--- src/rtl/pcie_pattern_gen_if.sv ---
// Valid/ready word stream from the pattern generator to the serializer,
// plus the generator's run control and status.
interface pcie_pattern_gen_if #(
  parameter int DATA_WIDTH = 8,
  parameter int CNT_WIDTH  = 16
);
  logic                  enable;
  logic [1:0]            mode;
  logic                  ready;
  logic [DATA_WIDTH-1:0] DATA;
  logic                  Valid;
  logic                  is_comma;
  logic                  busy;
  logic [CNT_WIDTH-1:0]  burst_cnt;

  modport master (
    input  enable, mode, ready,
    output DATA, Valid, is_comma, busy, burst_cnt
  );

  modport slave (
    output enable, mode, ready,
    input  DATA, Valid, is_comma, busy, burst_cnt
  );
endinterface

--- src/rtl/pcie_pattern_gen.sv ---
// Framed burst source: COMMA_LEN commas, BURST_LEN payload words (INC/LFSR/FIXED),
// then GAP_LEN idle cycles. All outputs are registered; backpressure stalls the stream.
module pcie_pattern_gen #(
  parameter int                    DATA_WIDTH    = 8,
  parameter logic [DATA_WIDTH-1:0] COMMA_SYMBOL  = DATA_WIDTH'(8'hBC),
  parameter int                    COMMA_LEN     = 1,
  parameter int                    BURST_LEN     = 8,
  parameter int                    GAP_LEN       = 2,
  parameter logic [DATA_WIDTH-1:0] LFSR_TAPS     = DATA_WIDTH'(8'hB8),
  parameter logic [DATA_WIDTH-1:0] LFSR_SEED     = DATA_WIDTH'(8'h01),
  parameter logic [DATA_WIDTH-1:0] FIXED_PATTERN = DATA_WIDTH'(8'h25),
  parameter int                    CNT_WIDTH     = 16
) (
  input logic               CLK,
  input logic               RESET,
  pcie_pattern_gen_if.master bus
);

  localparam int WC_MAX = (COMMA_LEN > BURST_LEN) ? COMMA_LEN : BURST_LEN;
  localparam int WC_W   = $clog2(WC_MAX + 1);
  localparam int GC_W   = (GAP_LEN > 1) ? $clog2(GAP_LEN) : 1;
  localparam logic [1:0] M_LFSR  = 2'd1;
  localparam logic [1:0] M_FIXED = 2'd2;

  typedef enum logic [1:0] {S_IDLE, S_COMMA, S_BURST, S_GAP} state_e;

  state_e                state_q, state_d;
  logic [WC_W-1:0]       wcnt_q, wcnt_d;
  logic [GC_W-1:0]       gcnt_q, gcnt_d;
  logic [DATA_WIDTH-1:0] lfsr_q, lfsr_d, lfsr_next;
  logic [1:0]            mode_q, mode_d;
  logic [DATA_WIDTH-1:0] data_q, data_d;
  logic                  valid_q, valid_d;
  logic                  comma_q, comma_d;
  logic                  busy_q, busy_d;
  logic [CNT_WIDTH-1:0]  bcnt_q, bcnt_d;
  logic                  accept;
  logic                  start_burst;
  logic                  go_idle;

  function automatic logic [DATA_WIDTH-1:0] lfsr_step(input logic [DATA_WIDTH-1:0] s);
    return (s >> 1) ^ (s[0] ? LFSR_TAPS : '0);
  endfunction

  // Payload word at position idx of the burst; the LFSR word is supplied already advanced.
  function automatic logic [DATA_WIDTH-1:0] payload(input logic [1:0]            m,
                                                    input logic [WC_W-1:0]       idx,
                                                    input logic [DATA_WIDTH-1:0] l);
    case (m)
      M_LFSR:  return l;
      M_FIXED: return idx[0] ? ~FIXED_PATTERN : FIXED_PATTERN;
      default: return DATA_WIDTH'(idx);
    endcase
  endfunction

  always_comb begin
    state_d     = state_q;
    wcnt_d      = wcnt_q;
    gcnt_d      = gcnt_q;
    lfsr_d      = lfsr_q;
    lfsr_next   = lfsr_q;
    mode_d      = mode_q;
    data_d      = data_q;
    valid_d     = valid_q;
    comma_d     = comma_q;
    busy_d      = busy_q;
    bcnt_d      = bcnt_q;
    accept      = valid_q && bus.ready;
    start_burst = 1'b0;
    go_idle     = 1'b0;

    case (state_q)
      S_IDLE: begin
        if (bus.enable) start_burst = 1'b1;
      end
      S_COMMA: begin
        if (accept) begin
          if (wcnt_q == WC_W'(COMMA_LEN - 1)) begin
            state_d = S_BURST;
            wcnt_d  = '0;
            data_d  = payload(mode_q, '0, lfsr_q);
            comma_d = 1'b0;
          end else begin
            wcnt_d = wcnt_q + WC_W'(1);
          end
        end
      end
      S_BURST: begin
        if (accept) begin
          lfsr_next = (mode_q == M_LFSR) ? lfsr_step(lfsr_q) : lfsr_q;
          lfsr_d    = lfsr_next;
          if (wcnt_q == WC_W'(BURST_LEN - 1)) begin
            bcnt_d = bcnt_q + CNT_WIDTH'(1);
            if (GAP_LEN != 0) begin
              state_d = S_GAP;
              gcnt_d  = '0;
              valid_d = 1'b0;
              data_d  = '0;
            end else if (bus.enable) begin
              start_burst = 1'b1;
            end else begin
              go_idle = 1'b1;
            end
          end else begin
            wcnt_d = wcnt_q + WC_W'(1);
            data_d = payload(mode_q, wcnt_q + WC_W'(1), lfsr_next);
          end
        end
      end
      S_GAP: begin
        // The gap is a fixed number of cycles; ready has no effect here.
        if (gcnt_q == GC_W'(GAP_LEN - 1)) begin
          if (bus.enable) start_burst = 1'b1;
          else            go_idle     = 1'b1;
        end else begin
          gcnt_d = gcnt_q + GC_W'(1);
        end
      end
      default: go_idle = 1'b1;
    endcase

    // Mode is only sampled on entry to the comma phase.
    if (start_burst) begin
      state_d = S_COMMA;
      mode_d  = bus.mode;
      wcnt_d  = '0;
      data_d  = COMMA_SYMBOL;
      valid_d = 1'b1;
      comma_d = 1'b1;
      busy_d  = 1'b1;
    end
    if (go_idle) begin
      state_d = S_IDLE;
      data_d  = '0;
      valid_d = 1'b0;
      comma_d = 1'b0;
      busy_d  = 1'b0;
    end
  end

  always_ff @(posedge CLK or negedge RESET) begin
    if (!RESET) begin
      state_q <= S_IDLE;
      wcnt_q  <= '0;
      gcnt_q  <= '0;
      lfsr_q  <= LFSR_SEED;
      mode_q  <= '0;
      data_q  <= '0;
      valid_q <= 1'b0;
      comma_q <= 1'b0;
      busy_q  <= 1'b0;
      bcnt_q  <= '0;
    end else begin
      state_q <= state_d;
      wcnt_q  <= wcnt_d;
      gcnt_q  <= gcnt_d;
      lfsr_q  <= lfsr_d;
      mode_q  <= mode_d;
      data_q  <= data_d;
      valid_q <= valid_d;
      comma_q <= comma_d;
      busy_q  <= busy_d;
      bcnt_q  <= bcnt_d;
    end
  end

  assign bus.DATA      = data_q;
  assign bus.Valid     = valid_q;
  assign bus.is_comma  = comma_q;
  assign bus.busy      = busy_q;
  assign bus.burst_cnt = bcnt_q;

endmodule

--- src/flat_wrapper.sv ---
// flat-port wrapper written by rule: the top's interface ports become plain ports
module pcie_pattern_gen_flat 
#(
  parameter int                    DATA_WIDTH    = 8,
  parameter logic [DATA_WIDTH-1:0] COMMA_SYMBOL  = DATA_WIDTH'(8'hBC),
  parameter int                    COMMA_LEN     = 1,
  parameter int                    BURST_LEN     = 8,
  parameter int                    GAP_LEN       = 2,
  parameter logic [DATA_WIDTH-1:0] LFSR_TAPS     = DATA_WIDTH'(8'hB8),
  parameter logic [DATA_WIDTH-1:0] LFSR_SEED     = DATA_WIDTH'(8'h01),
  parameter logic [DATA_WIDTH-1:0] FIXED_PATTERN = DATA_WIDTH'(8'h25),
  parameter int                    CNT_WIDTH     = 16
)
  (CLK, RESET, bus_enable, bus_mode, bus_ready, bus_DATA, bus_Valid, bus_is_comma, bus_busy, bus_burst_cnt);
  pcie_pattern_gen_if #(.DATA_WIDTH(DATA_WIDTH), .CNT_WIDTH(CNT_WIDTH)) bus_i ();
  input logic CLK;
  input logic RESET;
  input wire logic [$bits(bus_i.enable)-1:0] bus_enable;
  input wire logic [$bits(bus_i.mode)-1:0] bus_mode;
  input wire logic [$bits(bus_i.ready)-1:0] bus_ready;
  output wire logic [$bits(bus_i.DATA)-1:0] bus_DATA;
  output wire logic [$bits(bus_i.Valid)-1:0] bus_Valid;
  output wire logic [$bits(bus_i.is_comma)-1:0] bus_is_comma;
  output wire logic [$bits(bus_i.busy)-1:0] bus_busy;
  output wire logic [$bits(bus_i.burst_cnt)-1:0] bus_burst_cnt;
  assign bus_i.enable = bus_enable;
  assign bus_i.mode = bus_mode;
  assign bus_i.ready = bus_ready;
  assign bus_DATA = bus_i.DATA;
  assign bus_Valid = bus_i.Valid;
  assign bus_is_comma = bus_i.is_comma;
  assign bus_busy = bus_i.busy;
  assign bus_burst_cnt = bus_i.burst_cnt;
  pcie_pattern_gen #(.DATA_WIDTH(DATA_WIDTH), .COMMA_SYMBOL(COMMA_SYMBOL), .COMMA_LEN(COMMA_LEN), .BURST_LEN(BURST_LEN), .GAP_LEN(GAP_LEN), .LFSR_TAPS(LFSR_TAPS), .LFSR_SEED(LFSR_SEED), .FIXED_PATTERN(FIXED_PATTERN), .CNT_WIDTH(CNT_WIDTH)) u_core (.CLK(CLK), .RESET(RESET), .bus(bus_i));
endmodule
--- config.mk ---
export PLATFORM = ihp-sg13g2
export DESIGN_NAME = pcie_pattern_gen_flat
export DESIGN_NICKNAME = d
export VERILOG_FILES = /design/src/rtl/pcie_pattern_gen_if.sv /design/src/rtl/pcie_pattern_gen.sv /design/src/flat_wrapper.sv
export SDC_FILE = /design/constraint.sdc
export NUM_CORES = 1
export LEC_CHECK = 0
export BUFFER_PORTS_ARGS = -buffer_cell sg13g2_buf_2
export CORE_MARGIN = 25
export CORE_UTILIZATION = 57
export CTS_CLUSTER_SIZE = 8
export DETAILED_ROUTE_END_ITERATION = 8
export PLACE_DENSITY = 0.9
export SYNTH_ARGS = -nofsm -noshare
export SYNTH_HDL_FRONTEND = slang
export SYNTH_SLANG_ARGS = --single-unit
export TNS_END_PERCENT = 50
--- constraint.sdc ---
create_clock -name CLK -period 2 [get_ports CLK]
set_clock_uncertainty 0.2 [all_clocks]
set_input_delay 0.4 -clock CLK [delete_from_list [all_inputs] [get_ports CLK]]
set_output_delay 0.4 -clock CLK [all_outputs]
set_load 0.01 [all_outputs]
==> results.ini, run 1 <==
[status]
status=finished, final reports clean

[clock_tree]
cts_tree=done
cts_buffers=9
h-tree-depth=3
post-cts-setup-buffers=0
cts_repair_resize_count=0
clkTransAtPathRegs_ns=0.05
clockRootBuffer=buf_4
clock_latency_ns=0.23
hold_buffers=0
cts_sinks=44
clockBufferDepth=2

[grt]
overflow=0
grt_pass1_vias=1841
grt_pass1_wl_um=11500
grt_max_degree=9
antenna_found_initial=0
track_usage_pct=5.66

[detailed_routing]
wl_per_cell_um=25.4
drt-initial-drc-count=136
vias=1848
routed_wl_um=7170
drc=0
route.metal3.wl_um=2960
route.metal4.wl_um=189
final_antenna_net_count=0
drt-pass1-iter-count=4
wl_metal2_um=4020
viasPerCell=6.55

[setup_path]
cp_slowest_stage_delay_ns=0.33
crit_cells=6
reg2reg_from=u_core.state_q[0]
r2r_cells=6
cp-endpoint=u_core.bus.DATA[7]
rrSetupSlack_ns=0.34
cp_top_family=buffers and inverters
worstSetupPathType=flip-flop to flip-flop
cp_cell_sequence=buf_1 -> nor2b_2 -> o21ai_1 -> buf_1 -> nand2_1 -> mux2_1
startpoint=u_core.state_q[0]
start_kind=flip-flop
cp_slowest_cell=o21ai_1
crit_top_cell=buf_1
timing.rr.end=u_core.bus.DATA[7]
crit_buf_inv=2
end_kind=flip-flop
arrival_ns=1.57
crit_required_ns=1.91
path_max_fanout=7

[power_and_ir_drop]
cellLeakagePower_nw=182
p_per_area_nw_per_um2=627
peakVddDrop_mv=7.37
p_total_w=0.00287

[yosys]
yosysWarnings=1
synth_fp_nets=241
synth.avg_cell_area_um2=17.7
synth.cell_area_um2=4170
synth_comb_area_leader=simple AND/OR/NAND/NOR gates
postSynthCellCount=235
synth-simple-area-share_pct=18.1
yosysSeqAreaShare_pct=51.7
ys_ff_latch=44
ys.flop_type=dfrbpq_1
synth_xor_area_share_pct=7.66
synth_compound_area_share_pct=13.4
synth.area.mux_share_pct=4.35
yosysUniqueCellTypes=32

[placed_design]
gp_congestion=0.515
hpwl_um=5510
portBuffers=32
place_inst=269

[timing]
rsz0062_at_grt=no
timing.fmax_mhz=603
setup_tns_ns=0
setup_violations=0
max_slew.worst_pin.slew_ns=0.395
min_period_ns=1.66
timing.hold.ws_ns=0.0812
relSlewSlack_pct=84.3
hold_violations=0
fin_crit_sh_pct=82.9
drv_fanout=0
final-max-slew-violation-count=0

[die]
core_area_um2=7070
std_cell_rows=22
io_pins=33
die_y_um=136
die_w_um=136
start_util_pct=59.0
dieArea_um2=18400
well_tap_count=0

[flow_run]
maxCapViolCount=0

[layout]
syn_to_final_growth_pct=9.70
seqCellArea_um2=2160
mostFrequentLayoutCell=dfrbpq_1
multi_input_area_um2=1810
antenna-diode-count=0
stdcell_count=282
num-fill-cells=345
fin_util_pct=64.7
final_cell_mix=dfrbpq_1 (44), buf_2 (33), o21ai_1 (30)
drive_gt1_share_pct=16.7
nets=286

[worst_hold_path]
hold_class=flip-flop to flip-flop
holdPathStages=1

[flip-flops by register name, summed over array words and instances, names as in the netlist]
| signal | flops |
|---|---|
| u_core.bus.burst_cnt | 16 |
| u_core.bus.busy | 1 |
| u_core.mode_q | 2 |
| u_core.bus.Valid | 1 |
| u_core.wcnt_q | 4 |
| u_core.bus.DATA | 8 |
| u_core.gcnt_q | 1 |
| u_core.lfsr_q | 8 |
| u_core.bus.is_comma | 1 |
| u_core.state_q | 2 |
[synthesized netlist by cell type, drive strengths merged, types with 6 or more instances]
| library cell | n | area, um2 |
|---|---|---|
| a21oi | 15 | 147 |
| nor2b | 6 | 58.1 |
| o21ai | 30 | 272 |
| buf | 14 | 156 |
| nand3 | 17 | 154 |
| dfrbpq | 44 | 2160 |
| nand2 | 15 | 109 |
| xor2 | 7 | 102 |
| inv | 8 | 43.5 |
| mux2 | 10 | 181 |
| nor2 | 13 | 94.3 |
| xnor2 | 15 | 218 |
[per-layer routing]
layer / GRT usage, % / vias up / share of wire [%]
Metal5: 0 / - / 0
Metal1: - / 951 / -
Metal2: 15.2 / 847 / 56
Metal3: 8.23 / 50 / 41
Metal4: 0 / 0 / 2.6
[how the worst min path moves through the flow]
stage                                        start                  endpoint  slack (ns)
after floorplan                   u_core.lfsr_q[5]          u_core.lfsr_q[5]        0.08
after global placement    u_core.bus.burst_cnt[15]  u_core.bus.burst_cnt[15]        0.07
after detailed placement  u_core.bus.burst_cnt[15]  u_core.bus.burst_cnt[15]        0.08
after CTS                 u_core.bus.burst_cnt[15]  u_core.bus.burst_cnt[15]        0.09
after global routing      u_core.bus.burst_cnt[15]  u_core.bus.burst_cnt[15]        0.10
final                     u_core.bus.burst_cnt[15]  u_core.bus.burst_cnt[15]        0.08
[through the flow]
| step | setup WS, ns | area, um2 |
|---|---|---|
| after detailed placement | 0.285 | 4420 |
| after floorplan | 0.422 | 4170 |
| final | 0.342 | 4570 |
| after global routing | 0.233 | 4570 |
| after CTS | 0.379 | 4570 |
| after global placement | 0.321 | 4420 |
[report_power, final]
| part | internal, W | total [W] | switching, W |
|---|---|---|---|
| combinational | 0.000389 | 0.000888 | 0.000499 |
| clock | 0.000171 | 0.000367 | 0.000196 |
| sequential | 0.00150 | 0.00161 | 0.000117 |
[cell families after synthesis]
kind of cell,count (synthesis)
AOI/OAI and AO/OA,56
xor gates and xnor gates,22
buffers and inverters,22
DFF,44
muxes,10
and+or+nand+nor,81
[cell type report]
cell class / instances / share of cell area (%)
sequential: 44 / 47.1
clock inverter: 4 / 0.476
inverter: 8 / 0.952
multi-input combinational: 169 / 39.7
timing repair buffer: 48 / 8.93
clock buffer: 9 / 2.86
No activity file was read; power rests on OpenSTA's default activity.
==> run 2: changes to the inputs <==
Settings changed: CORE_ASPECT_RATIO set to 0.5, CORE_UTILIZATION 57 to 52, PLACE_DENSITY 0.9 to 0.87.
Clock period 2 ns to 1.5 ns, I/O delays scaled along.
==> results.ini, run 2 (synthesized netlist as in run 1, its figures left out) <==
[status]
status=finished, final reports clean

[layout]
drive_gt1_share_pct=17.3  ; +0.61 points
seqCellArea_um2=2160  ; about the same
final_cell_mix=dfrbpq_1 (43), buf_2 (33), buf_1 (32)
antenna-diode-count=0  ; unchanged
multi_input_area_um2=1820  ; +0.20%
mostFrequentLayoutCell=dfrbpq_1
fin_util_pct=62.5  ; -2.3 points
num-fill-cells=382  ; +11%
nets=305  ; +6.6%
syn_to_final_growth_pct=13.9
largest_reg_flops=16  ; unchanged
fin_area_um2=4750  ; +3.8%

[setup_path]
cp_top_family=simple AND/OR/NAND/NOR gates
crit_buf_inv=1  ; -1
rrSetupSlack_ns=0.08  ; -0.27 ns
r2r_cells=6  ; unchanged
end_kind=flip-flop
arrival_ns=1.33  ; -0.24 ns
worstSetupPathType=flip-flop to flip-flop
cp_slowest_cell=dfrbpq_1
path_max_fanout=8  ; +1
startpoint=u_core.state_q[0]
cp_slowest_stage_delay_ns=0.27  ; -0.06 ns
crit_required_ns=1.41  ; -0.50 ns
timing.rr.end=u_core.state_q[0]
start_kind=flip-flop
cp_cell_sequence=nor2b_1 -> and3_1 -> o21ai_1 -> buf_1 -> or4_1 -> nand3_1
reg2reg_from=u_core.state_q[0]

[clock_tree]
h-tree-depth=3  ; unchanged
post-cts-setup-buffers=0  ; unchanged
clkTransAtPathRegs_ns=0.04  ; about the same
cts_tree=done
clock_latency_ns=0.23  ; about the same
clockBufferDepth=2  ; unchanged
cts_repair_resize_count=0  ; unchanged
cts_buffers=9  ; unchanged
hold_buffers=0  ; unchanged
clockRootBuffer=buf_4
cts_sinks=44  ; unchanged

[die]
dieArea_um2=20000  ; +9.0%
die_w_um=177  ; +30%
well_tap_count=0  ; unchanged
io_pins=33  ; unchanged
std_cell_rows=16  ; -27%
start_util_pct=54.8  ; -4.2 points
core_area_um2=7610  ; +7.7%
die_y_um=113  ; -16%

[grt]
grt_pass1_wl_um=12400  ; +7.6%
grt_max_degree=9  ; unchanged
grt_pass1_vias=2008  ; +9.1%
track_usage_pct=5.42  ; -0.24 points
overflow=0  ; unchanged
antenna_found_initial=0  ; unchanged

[detailed_routing]
route.metal3.wl_um=3220  ; +8.9%
wl_per_cell_um=25.4  ; -0.25%
route.metal4.wl_um=242  ; +28%
viasPerCell=6.26  ; -4.5%
drc=0  ; unchanged
vias=1883  ; +1.9%
drt-pass1-iter-count=4  ; unchanged
wl_metal2_um=4150  ; +3.2%
routed_wl_um=7630  ; +6.5%
drt-initial-drc-count=135  ; -0.74%
final_antenna_net_count=0  ; unchanged

[power_and_ir_drop]
p_per_area_nw_per_um2=819  ; +31%
cellLeakagePower_nw=206  ; +13%
peakVddDrop_mv=11.1  ; +50%

[timing]
rsz0062_at_grt=yes
max_slew.worst_pin.slew_ns=0.276  ; -0.119 ns
setup_violations=0  ; unchanged
fin_crit_sh_pct=94.9  ; +12 points
relSlewSlack_pct=89.0  ; +4.7 points
drv_fanout=0  ; unchanged
setup_tns_ns=0  ; unchanged
hold_violations=0  ; unchanged
timing.fmax_mhz=703  ; +16%
min_period_ns=1.42  ; -0.234 ns
final-max-slew-violation-count=0  ; unchanged

[worst_hold_path]
worstHoldStart=bus_mode[0]
hold_end=u_core.mode_q[0]
hold_class=primary input to flip-flop
holdPathStages=2  ; +1

[placed_design]
gp_congestion=0.497  ; -3.6%
hpwl_um=6040  ; +9.6%
portBuffers=32  ; unchanged
place_area_um2=4590  ; +3.9%

[flow_run]
maxCapViolCount=0  ; unchanged

==> run 2: final cells by class <==
| class | instances | area share [%] |
|---|---|---|
| multi-input combinational | 169 | 38.3 |
| clock buffer | 9 | 2.75 |
| clock inverter | 4 | 0.458 |
| timing repair buffer | 67 | 12.2 |
| inverter | 8 | 0.917 |
| sequential | 44 | 45.4 |
==> run 2: worst register-to-register path: cells and delay by family, from the launching register on <==
family | cells | stage delay (ns)
flops | 1 | 0.27
buf+inv | 1 | 0.15
compound gates | 1 | 0.11
simple gates | 4 | 0.58
==> run 2: worst max-delay path by stage <==
| stage | endpoint | slack [ns] | cells past startpoint |
|---|---|---|---|
| 2_1_floorplan | u_core.bus.burst_cnt[15] | 0.02 | 7 |
| 3_3_place_gp | u_core.bus.burst_cnt[15] | 0.02 | 6 |
| 3_5_place_dp | u_core.bus.burst_cnt[15] | -0.006 | 6 |
| 4_1_cts | u_core.bus.burst_cnt[15] | 0.06 | 5 |
| 5_1_grt | u_core.state_q[0] | -0.01 | 6 |
| 6_report | u_core.state_q[0] | 0.08 | 6 |
==> run 2: per-stage QoR <==
stage	instances	hold slack [ns]	setup slack [ns]	total power, W
after global routing	301	0.0371	-0.0113	0.00412
after global placement	288	0.0662	0.0208	0.00334
after CTS	301	0.0512	0.0554	0.00390
final	301	0.0612	0.0766	0.00389
after detailed placement	288	0.0742	-0.00616	0.00342
after floorplan	235	0.0799	0.0219	0.00302
==> run 2: metal layers <==
| layer | share of wire [%] | vias to the layer above | global-route usage [%] |
|---|---|---|---|
| Metal5 | 0.26 | - | 0 |
| Metal4 | 3.2 | 2 | 0 |
| Metal3 | 42 | 48 | 8.33 |
| Metal2 | 54 | 847 | 14.1 |
| Metal1 | - | 986 | - |
==> run 2: power by group <==
group	internal, W	switching (W)
logic	0.000554	0.000687
registers	0.00200	0.000169
clock network	0.000228	0.000254
==> run 3: changes to the inputs <==
Settings changed: CORE_ASPECT_RATIO 0.5 to unset, CORE_UTILIZATION 52 to 62, PLACE_DENSITY 0.87 to 0.95.
Clock period 1.5 ns to 1.81 ns, I/O delays scaled along.
==> results.ini, run 3 (synthesized netlist as in run 1, its figures left out) <==
[status]
status=finished, final reports clean

[detailed_routing]
viasPerCell=6.55  ; +4.6%
drt-initial-drc-count=165  ; +22%
drc=0  ; unchanged
route.metal3.wl_um=2810  ; -13%
routed_wl_um=7210  ; -5.6%
wl_metal2_um=3900  ; -6.1%
wl_per_cell_um=25.2  ; -0.63%
vias=1872  ; -0.58%
final_antenna_net_count=0  ; unchanged
route.metal4.wl_um=461  ; +90%
drt-pass1-iter-count=4  ; unchanged

[layout]
final_cell_mix=dfrbpq_1 (44), buf_2 (35), o21ai_1 (30)
fin_util_pct=71.7  ; +9.2 points
antenna-diode-count=0  ; unchanged
mostFrequentLayoutCell=dfrbpq_1
syn_to_final_growth_pct=10.7
largest_reg_flops=16  ; unchanged
nets=290  ; -4.9%
drive_gt1_share_pct=17.5  ; +0.21 points

[placed_design]
gp_congestion=0.496  ; -0.18%
hpwl_um=5570  ; -7.7%
portBuffers=32  ; unchanged

[timing]
relSlewSlack_pct=86.4  ; -2.7 points
fin_crit_sh_pct=89.5  ; -5.4 points
timing.hold.ws_ns=0.0816  ; +0.0205 ns
timing.fmax_mhz=617  ; -12%
max_slew.worst_pin.slew_ns=0.342  ; +0.0665 ns
min_period_ns=1.62  ; +0.196 ns
rsz0062_at_grt=no
setup_violations=0  ; unchanged
drv_fanout=0  ; unchanged
hold_violations=0  ; unchanged
setup_tns_ns=0  ; unchanged
final-max-slew-violation-count=0  ; unchanged

[die]
well_tap_count=0  ; unchanged
die_w_um=132  ; -25%
std_cell_rows=21  ; +5
die_y_um=132  ; +16%
io_pins=33  ; unchanged
core_area_um2=6440  ; -15%
dieArea_um2=17400  ; -13%
start_util_pct=64.8  ; +9.9 points

[clock_tree]
clock_latency_ns=0.23  ; about the same
cts_buffers=9  ; unchanged
cts_tree=done
clkTransAtPathRegs_ns=0.05  ; about the same
cts_sinks=44  ; unchanged
clockRootBuffer=buf_4
h-tree-depth=3  ; unchanged
cts_repair_resize_count=0  ; unchanged
hold_buffers=0  ; unchanged
clockBufferDepth=2  ; unchanged
post-cts-setup-buffers=0  ; unchanged

[power_and_ir_drop]
p_per_area_nw_per_um2=689  ; -16%
cellLeakagePower_nw=143  ; -31%
peakVddDrop_mv=6.08  ; -45%

[worst_hold_path]
hold_class=flip-flop to flip-flop

[setup_path]
worstSetupPathType=flip-flop to flip-flop
arrival_ns=1.52  ; +0.19 ns
crit_required_ns=1.71  ; +0.30 ns
start_kind=flip-flop
path_max_fanout=8  ; unchanged
end_kind=flip-flop

[grt]
grt_pass1_wl_um=11800  ; -4.8%
grt_max_degree=9  ; unchanged
track_usage_pct=5.98  ; +0.56 points
overflow=0  ; unchanged
antenna_found_initial=0  ; unchanged
grt_pass1_vias=1839  ; -8.4%

[flow_run]
maxCapViolCount=0  ; unchanged

run 3: changes by cell type in the layout (fill, tap and decap cells not counted), sizes merged:
cell / previous run / this run
buf: 76 / 61
run 3: layer usage:
layer,global-route usage (%),vias up,part of all wire (%)
Metal1,-,956,-
Metal5,0,-,0.54
Metal2,16.8,837,54
Metal3,8.12,76,39
Metal4,0,3,6.4
run 3: path summary, 6_finish.rpt:
check	startpoint	end	slack, ns	cells after the start
max	u_core.wcnt_q[2]	u_core.bus.burst_cnt[15]	0.19	5
min	u_core.bus.burst_cnt[15]	u_core.bus.burst_cnt[15]	0.08	1
max reg2reg	u_core.wcnt_q[2]	u_core.bus.burst_cnt[15]	0.19	5
min reg2reg	u_core.bus.burst_cnt[15]	u_core.bus.burst_cnt[15]	0.08	1
max in group asynchronous	RESET	u_core.wcnt_q[3]	0.82	3
min in group asynchronous	RESET	u_core.bus.burst_cnt[14]	0.14	1
run 3: layout make-up:
class,instances,area (um2)
sequential,44,2160
inverter,8,43.5
clock buffer,9,131
multi-input combinational,169,1810
clock inverter,4,21.8
fill,282,1830
timing repair buffer,52,448
run 3: report_power, final:
part | internal, W | total [W] | switching (W)
Clock | 0.000189 | 0.000396 | 0.000207
Sequential | 0.00165 | 0.00180 | 0.000147
Combinational | 0.000438 | 0.000982 | 0.000544
run 3: through the flow:
step	power [W]	setup WS, ns	area (um2)	instances
finish	0.00318	0.191	4610	286
global route	0.00336	0.103	4610	286
CTS	0.00318	0.194	4610	286
detailed placement	0.00278	0.229	4460	273
global placement	0.00274	0.252	4460	273
floorplan	0.00250	0.270	4170	235
run 3: worst max-delay path: stages (launching register included):
cell and delay [ns]:
dfrbpq_1 0.25, and3_1 0.24, and4_2 0.25, and4_1 0.28, and4_1 0.18, xor2_1 0.09
